===== config.mk =====
export PLATFORM = asap7
export DESIGN_NAME = instr_fetch_unit
export DESIGN_NICKNAME = d
export VERILOG_FILES = /design/src/rtl/fetch_pkg.sv /design/src/rtl/fetch_fifo.sv /design/src/rtl/instr_fetch_unit.sv
export SDC_FILE = /design/constraint.sdc
export NUM_CORES = 1
export LEC_CHECK = 0
export BUFFER_PORTS_ARGS = -buffer_cell BUFx2_ASAP7_75t_R
export CORE_MARGIN = 3
export CORE_UTILIZATION = 52
export CORNER = WC
export DETAILED_ROUTE_END_ITERATION = 16
export MAX_ROUTING_LAYER = M5
export PLACE_DENSITY = 0.78
export SLEW_MARGIN = 20
export SYNTH_ARGS = -nofsm -noshare
export SYNTH_HDL_FRONTEND = slang
export SYNTH_SLANG_ARGS = --single-unit

===== constraint.sdc =====
# times in ps, capacitances in fF
create_clock -name clk_i -period 420 [get_ports clk_i]
set_input_delay 0 -clock clk_i [delete_from_list [all_inputs] [get_ports clk_i]]
set_output_delay 0 -clock clk_i [all_outputs]
set_load 5 [all_outputs]

===== src/rtl/fetch_pkg.sv =====
// Shared types for the instruction fetch unit: FSM states, queued entry layout, default NOP.
package fetch_pkg;

    typedef enum logic [1:0] {
        ST_IDLE  = 2'd0,
        ST_REQ   = 2'd1,
        ST_DRAIN = 2'd2
    } fetch_state_t;

    typedef struct packed {
        logic [31:0] pc;
        logic [31:0] insn;
        logic        err;
    } fetch_entry_t;

    localparam logic [31:0] FETCH_NOP = 32'h0000_0013;

endpackage


===== src/rtl/fetch_fifo.sv =====
// Synchronous FIFO with registered storage; clear drops contents and wins over push/pop.
module fetch_fifo #(
    parameter int DEPTH_LOG2 = 1,
    parameter int W          = 65
) (
    input  logic                  clk_i,
    input  logic                  rst_i,
    input  logic                  clr_i,
    input  logic                  push_i,
    input  logic [W-1:0]          push_dat_i,
    input  logic                  pop_i,
    output logic [W-1:0]          head_o,
    output logic                  full_o,
    output logic                  empty_o,
    output logic [DEPTH_LOG2:0]   count_o
);

    localparam int                  DEPTH     = 1 << DEPTH_LOG2;
    localparam logic [DEPTH_LOG2:0] DEPTH_CNT = (DEPTH_LOG2 + 1)'(DEPTH);

    logic [W-1:0]          r_mem [DEPTH];
    logic [DEPTH_LOG2-1:0] r_wr_ptr;
    logic [DEPTH_LOG2-1:0] r_rd_ptr;
    logic [DEPTH_LOG2:0]   r_count;
    logic                  w_push;
    logic                  w_pop;

    assign full_o  = (r_count == DEPTH_CNT);
    assign empty_o = (r_count == '0);
    assign count_o = r_count;
    assign head_o  = r_mem[r_rd_ptr];

    // A pop frees a slot in the same cycle, so push at full is fine when paired with a pop.
    assign w_pop  = pop_i & ~empty_o;
    assign w_push = push_i & (~full_o | w_pop);

    always_ff @(posedge clk_i) begin
        if (rst_i) begin
            r_wr_ptr <= '0;
            r_rd_ptr <= '0;
            r_count  <= '0;
            for (int i = 0; i < DEPTH; i++) begin
                r_mem[i] <= '0;
            end
        end else if (clr_i) begin
            r_wr_ptr <= '0;
            r_rd_ptr <= '0;
            r_count  <= '0;
        end else begin
            if (w_push) begin
                r_mem[r_wr_ptr] <= push_dat_i;
                r_wr_ptr        <= r_wr_ptr + 1'b1;
            end
            if (w_pop) begin
                r_rd_ptr <= r_rd_ptr + 1'b1;
            end
            if (w_push & ~w_pop) begin
                r_count <= r_count + 1'b1;
            end else if (w_pop & ~w_push) begin
                r_count <= r_count - 1'b1;
            end
        end
    end

endmodule


===== src/rtl/instr_fetch_unit.sv =====
// Takes one PC at a time, fetches its word over req/ack and queues {pc, insn, err} for decode.
// Misaligned PCs bypass memory and queue a NOP flagged as an error; flush drops queue and response.
module instr_fetch_unit
    import fetch_pkg::*;
#(
    parameter int          DEPTH_LOG2 = 1,
    parameter logic [31:0] NOP_INSN   = FETCH_NOP
) (
    input  logic        clk_i,
    input  logic        rst_i,
    input  logic [31:0] pc_i,
    input  logic        pc_valid_i,
    output logic        pc_ready_o,
    output logic        imem_req_o,
    output logic [31:0] imem_addr_o,
    input  logic        imem_ack_i,
    input  logic [31:0] imem_data_i,
    input  logic        flush_i,
    output logic        inst_valid_o,
    input  logic        inst_ready_i,
    output logic [31:0] inst_o,
    output logic [31:0] inst_pc_o,
    output logic        inst_err_o
);

    localparam logic [DEPTH_LOG2:0] DEPTH_CNT = (DEPTH_LOG2 + 1)'(1 << DEPTH_LOG2);

    fetch_state_t        r_state;
    logic [31:0]         r_addr;
    logic [31:0]         r_pc;

    logic                w_xfer;
    logic                w_aligned;
    logic                w_push;
    fetch_entry_t        w_push_ent;
    fetch_entry_t        w_head;
    logic                w_full;
    logic                w_empty;
    logic [DEPTH_LOG2:0] w_count;

    assign w_aligned    = (pc_i[1:0] == 2'b00);
    assign pc_ready_o   = (r_state == ST_IDLE) & (w_count < DEPTH_CNT) & ~flush_i;
    assign w_xfer       = pc_valid_i & pc_ready_o;
    assign imem_req_o   = (r_state != ST_IDLE);
    assign imem_addr_o  = r_addr;
    assign inst_valid_o = ~w_empty;
    assign inst_o       = w_head.insn;
    assign inst_pc_o    = w_head.pc;
    assign inst_err_o   = w_head.err;

    always_comb begin
        w_push     = 1'b0;
        w_push_ent = '0;
        if (r_state == ST_IDLE && w_xfer && !w_aligned) begin
            w_push     = 1'b1;
            w_push_ent = '{pc: pc_i, insn: NOP_INSN, err: 1'b1};
        end else if (r_state == ST_REQ && imem_ack_i && !flush_i) begin
            w_push     = 1'b1;
            w_push_ent = '{pc: r_pc, insn: imem_data_i, err: 1'b0};
        end
    end

    // A flushed request must still see its ack before a new one may issue (DRAIN).
    always_ff @(posedge clk_i) begin
        if (rst_i) begin
            r_state <= ST_IDLE;
            r_addr  <= '0;
            r_pc    <= '0;
        end else begin
            case (r_state)
                ST_IDLE: begin
                    if (w_xfer && w_aligned) begin
                        r_addr  <= pc_i;
                        r_pc    <= pc_i;
                        r_state <= ST_REQ;
                    end
                end
                ST_REQ: begin
                    if (imem_ack_i) begin
                        r_state <= ST_IDLE;
                    end else if (flush_i) begin
                        r_state <= ST_DRAIN;
                    end
                end
                ST_DRAIN: begin
                    if (imem_ack_i) begin
                        r_state <= ST_IDLE;
                    end
                end
                default: r_state <= ST_IDLE;
            endcase
        end
    end

    fetch_fifo #(
        .DEPTH_LOG2 (DEPTH_LOG2),
        .W          ($bits(fetch_entry_t))
    ) u_fifo (
        .clk_i      (clk_i),
        .rst_i      (rst_i),
        .clr_i      (flush_i),
        .push_i     (w_push),
        .push_dat_i (w_push_ent),
        .pop_i      (inst_valid_o & inst_ready_i),
        .head_o     (w_head),
        .full_o     (w_full),
        .empty_o    (w_empty),
        .count_o    (w_count)
    );

    no_push_when_full: assert property (@(posedge clk_i) disable iff (rst_i)
        !(w_push && w_full && !(inst_valid_o && inst_ready_i) && !flush_i));

endmodule

* Word level (Yosys, flattened, before mapping)
Memory sizes are Yosys's and may differ from the RTL's. A register that Yosys moved wholly into a read port is not among the register bits. Cells that the tools add are included.
Storage, ports and cells: output and inout bits 100, RAM bits 130, bits of input ports 70, memories kept 1, register bits after elaboration 38, word-level logic and storage cells 69
Memories:
- u_fifo.r_mem | words 2, bits a word 65, rd ports 1, clocked after memory_dff 1, write ports 2, RTL line fetch_fifo.sv:21 | logic [W-1:0] r_mem [DEPTH];
Operators by class: bitwise operators 14, add/sub/neg operators 4, reduce and logical (&&, ||, !) cells 16, equal/unequal tests 6, multiplexer cells 22, magnitude comparators 1
Operator list (number):
- $mux W65 | 3
- $reduce_or A65 Y1 | 1
- $mux W1 | 12
- $mux W2 | 6
- $and A1 B1 Y1 | 8
- $logic_not A2 Y1 | 3
- $pmux W2 S3 | 1
- $logic_and A1 B1 Y1 | 5
- $not A1 Y1 | 5
- $eq A2 B2 Y1 const B | 2
- $reduce_bool A2 Y1 | 2
- $ne A3 B3 Y1 const B | 1
- $reduce_and A3 Y1 | 1
- $add A1 B1 Y1 const B | 2
- $add A2 B1 Y2 const B | 1
- $eq A2 B1 Y1 const B | 1
- $logic_not A1 Y1 | 2
- $lt A2 B2 Y1 const B | 1
- $ne A2 B1 Y1 const B | 1
- $ne A2 B2 Y1 const B | 1
- $reduce_and A2 Y1 | 1
- $reduce_or A2 Y1 | 1
- $sub A2 B1 Y2 const B | 1
- $or A1 B1 Y1 | 1

* Logic depth before layout (Yosys ltp)
depth in word-level cells 14, depth in mapped cells 8

* Hierarchy
Synthesis repeated with hierarchy kept, for this count alone.
Unflattened totals: cells, all modules 1058, area, all modules 130.885 µm²
By module, submodules not included:
- fetch_fifo | times used 1, area each 97.817 µm², cells an instance 757
- instr_fetch_unit | times used 1, area each 33.067 µm², cells an instance 301

* Least setup slack after synthesis
Ideal clock, no wire load.
path kind register -> register, start point register r_state[1], end point memory u_fifo.r_mem[1][10], arrival time 378.0 ps, library setup time 29.9 ps, slack 12.1 ps, required time 390.1 ps, period minus slack after synthesis 407.9 ps, stages on the path, launching flop included 8, path through DFFHQNx1 -> INVx1 -> OR4x1 -> BUFx3 -> BUFx3 -> BUFx3 -> OR3x1 -> OAI21x1
RTL lines:
- start: declaration | RTL line instr_fetch_unit.sv:28 | fetch_state_t r_state;
- start signal: assignment | RTL line instr_fetch_unit.sv:66 | r_state <= ST_IDLE;
- start signal: assignment | RTL line instr_fetch_unit.sv:75 | r_state <= ST_REQ;
- start signal: assignment | RTL line instr_fetch_unit.sv:80 | r_state <= ST_IDLE;
- end: declaration | RTL line fetch_fifo.sv:21

==> results by group <==
Worst setup path
  – R2R Setup Slk: between 1 and 1.5 ps
  – FF-to-FF Start: r_state[0]
  – Slowest cell on the critical path: DFFHQNx3
  – R2R cell count: 6
  – CP Launch Type: register
  – CP arrival: 426 ps
  – CP max stage delay: about 120 ps
  – CP endpoint kind: primary output
  – R2r endpoint: r_pc[18]
  – Setup CP Type: register to primary output
  – Critical path required time: ~420 ps
  – Critical path, cell by cell: BUFx6f, BUFx16f, NAND2x1, OA21x2, BUFx6f
  – Critical path peak fanout: 8
  – CP dominant cell by count: BUFx6f

Floorplan
  – Initial Util: 0.534
  – Cell Rows: a little under 60
  – CORE AREA: 258 um^2
  – Io pins: 170
  – Die area: between 400 and 500 um^2
  – Die Height: 22.3 um
  – Die Width: 22.3 um

Timing
  – Setup WS post-layout: -6.24 ps
  – Max-slew violation count: 0
  – RSZ-0062 raised after global routing: true
  – Crit path time final: 426 ps
  – Layout Skew: 9.65 ps
  – Hold Fails Final Rpt: 0
  – Count of final setup violators: 15
  – Fmax: 2.35 GHz
  – Rel. slew slack: 0.414
  – Worst slew pin tran: 187 ps
  – Final period utilization: 1.01
  – Total negative slack: -33.9 ps

Synth
  – Compound-cell area share of the yosys netlist: 0.252
  – Syn Inst Count: 1144
  – Post-synthesis adder-cell area fraction: 0
  – #FFs+latches synth: approximately 170
  – Yosys cell types: 32
  – Mapped Area: 138 um^2
  – Xor and xnor area share after synthesis: 0
  – Area leader, netlist: DFFHQNx1
  – Asr flop ratio synth: 0
  – Syn Area/Cell: approximately 0.12 um^2
  – Seq/Total Area, Yosys: 0.358
  – Syn nets: between 1000 and 1500
  – Most common cell in the netlist: INVx1
  – Synth top area share: 0.358
  – Syn. warnings: 1
  – Simple-gate area share of the yosys netlist: 0.221
  – Main flop type after synthesis: DFFHQNx1
  – Area contributors post-synth: DFFHQNx1 36%, INVx1 6.4%, NAND2x1 6.2%
  – Most frequent cells after synthesis: 201 x INVx1, 169 x DFFHQNx1, 98 x NAND2x1, 95 x BUFx2, 71 x OA21x2
  – Main combinational cell family by area after synthesis: compound AO/OA/AOI/OAI gates

Power and ir drop
  – Power Density: 4810 mW/mm^2
  – P_leak: 2810 nW
  – VDD IR-drop max: between 3 and 4 mV
  – Final Total Pwr: 853 uW

GRT
  – Largest net degree at the start of global routing: 60
  – Vias in the first global route: 10100
  – Global route overflow: 0
  – GRT Total Usage: 0.107
  – First-pass GRT wire length: 5420 um

Clocking
  – Sink Count: roughly 170
  – TritonCTS clock tree: built
  – Clock buffer depth: 2
  – CTS Root Cell: BUFx4
  – Worst-Skew Late Latency: 125 ps
  – Worst-path clk slew: 28 ps
  – H-tree depth: 4
  – Total CTS buffers: 17

Layout
  – N_diodes: 0
  – Fraction of layout cells with a size suffix above 1: 0.510
  – Non-filler cells, final: 1601
  – Fillers: 1081
  – Area Overhead vs Synth: 28.6%
  – Final Util: 0.686
  – Final nets: 1540

Min path
  – Worst Hold Path EP: r_pc[16]
  – Path category of the worst min-delay check: input port to register
  – Worst hold start: pc_i[16]
  – Hold Path Cell Cnt: 5

Placement
  – RD Place Congestion: 0.597
  – # placed instances: 1304
  – Pre-CTS WS: between 10 and 15 ps
  – I/O Buffers: 169
  – DPL Wire Length: around 2300 um

Route
  – DR DRC count: 0
  – Avg Vias per Cell: roughly 7
  – Routed via count: 11400
  – First-pass DRT Iterations: 6
  – Iteration-0 DRC Markers: 305
  – WL final: 3760 um
  – Detail Route Antenna Nets: 0
  – Wire per inst: 2.35 um

Flow run
  – Max Cap Violations: 0

Run status
  – Status: complete, but fails checks
  – Failing checks: negative setup slack
==> report_power, final <==
group	switching, mW	internal [mW]	leakage (nW)
sequential	0.00464	0.382	428
combinational	0.0614	0.0588	2270
clock	0.154	0.189	112
total	0.220	0.630	2810
==> through the flow <==
| step | hold slack, ps | instance area, um^2 |
|---|---|---|
| final | 4.88 | 177 |
| after global routing | 0.266 | 177 |
| after CTS | 0.146 | 170 |
| after detailed placement | 44.4 | 143 |
| after global placement | 44.2 | 143 |
| after floorplan | 22.5 | 138 |
==> critical path: cells and delay by family (launching register included) <==
kind | cells | cell delay [ps]
buffers and inverters | 3 | 117
DFF | 1 | 119
and+or+nand+nor | 1 | 18
AOI/OAI and AO/OA | 1 | 41
==> per-layer routing <==
layer / wire, um / vias up / global-route usage
M7: 0 / - / -
M6: 0 / 0 / -
M5: 113 / 0 / 0.0198
M4: 502 / 103 / 0.0375
M3: 1760 / 801 / 0.158
M2: 1380 / 5978 / 0.184
M1: - / 4475 / -
==> final cells by class <==
| class | count | area [um^2] | share of cell area |
|---|---|---|---|
| Multi-Input combinational cell | 606 | 67.0 | 0.379 |
| Sequential cell | 169 | 49.3 | 0.279 |
| Inverter | 201 | 8.82 | 0.0498 |
| Clock inverter | 11 | 2.20 | 0.0124 |
| Tap cell | 118 | 3.44 | 0.0194 |
| Clock buffer | 21 | 4.48 | 0.0253 |
| Timing Repair Buffer | 475 | 41.8 | 0.236 |
==> how the worst max path moves through the flow <==
| stage | cells after the start | slack [ps] | endpoint | from |
|---|---|---|---|---|
| floorplan | 7 | 12 | u_fifo.r_mem[1][10] | r_state[1] |
| global placement | 5 | 18 | u_fifo.r_mem[0][2] | r_state[0] |
| detailed placement | 5 | 12 | u_fifo.r_mem[0][2] | r_state[0] |
| CTS | 4 | -14 | inst_o[26] | register |
| global route | 5 | -18 | inst_pc_o[6] | register |
| finish | 5 | -6 | inst_pc_o[6] | register |
==> logic make-up after synthesis <==
logic type / after synthesis
DFF: 169
AOI/OAI and AO/OA: 283
and+or+nand+nor: 322
buffers and inverters: 370
==> sequential cells by signal, indices dropped and copies added, names as in the netlist, named ones only <==
register	cells
r_state	2
u_fifo.r_mem	130
u_fifo.count_o	2
r_pc	32
u_fifo.r_wr_ptr	1
u_fifo.r_rd_ptr	1
==> placed cells by master, fill, tap and decap left out, drive strengths merged, types with 5 or more instances in the layout <==
master,instances
OR4,6
AO32,33
CKINVDC,5
AND3,10
OA211,32
DFFHQN,169
OR3,33
OAI22,33
OA21,71
NAND2,99
INV,207
BUF,496
AO221,33
OAI21,65
AND2,34
OR5,65
OR2,67
NOR2,5
==> timing repair <==
item	in CTS	in global routing
pin swaps	0	6
resized for setup	74	160
setup endpoints to repair	66	121
hold buffers	242	11
hold endpoints to repair	165	11
setup buffers	1	2
gates cloned	3	6
No activity file was read; power rests on OpenSTA's default activity.
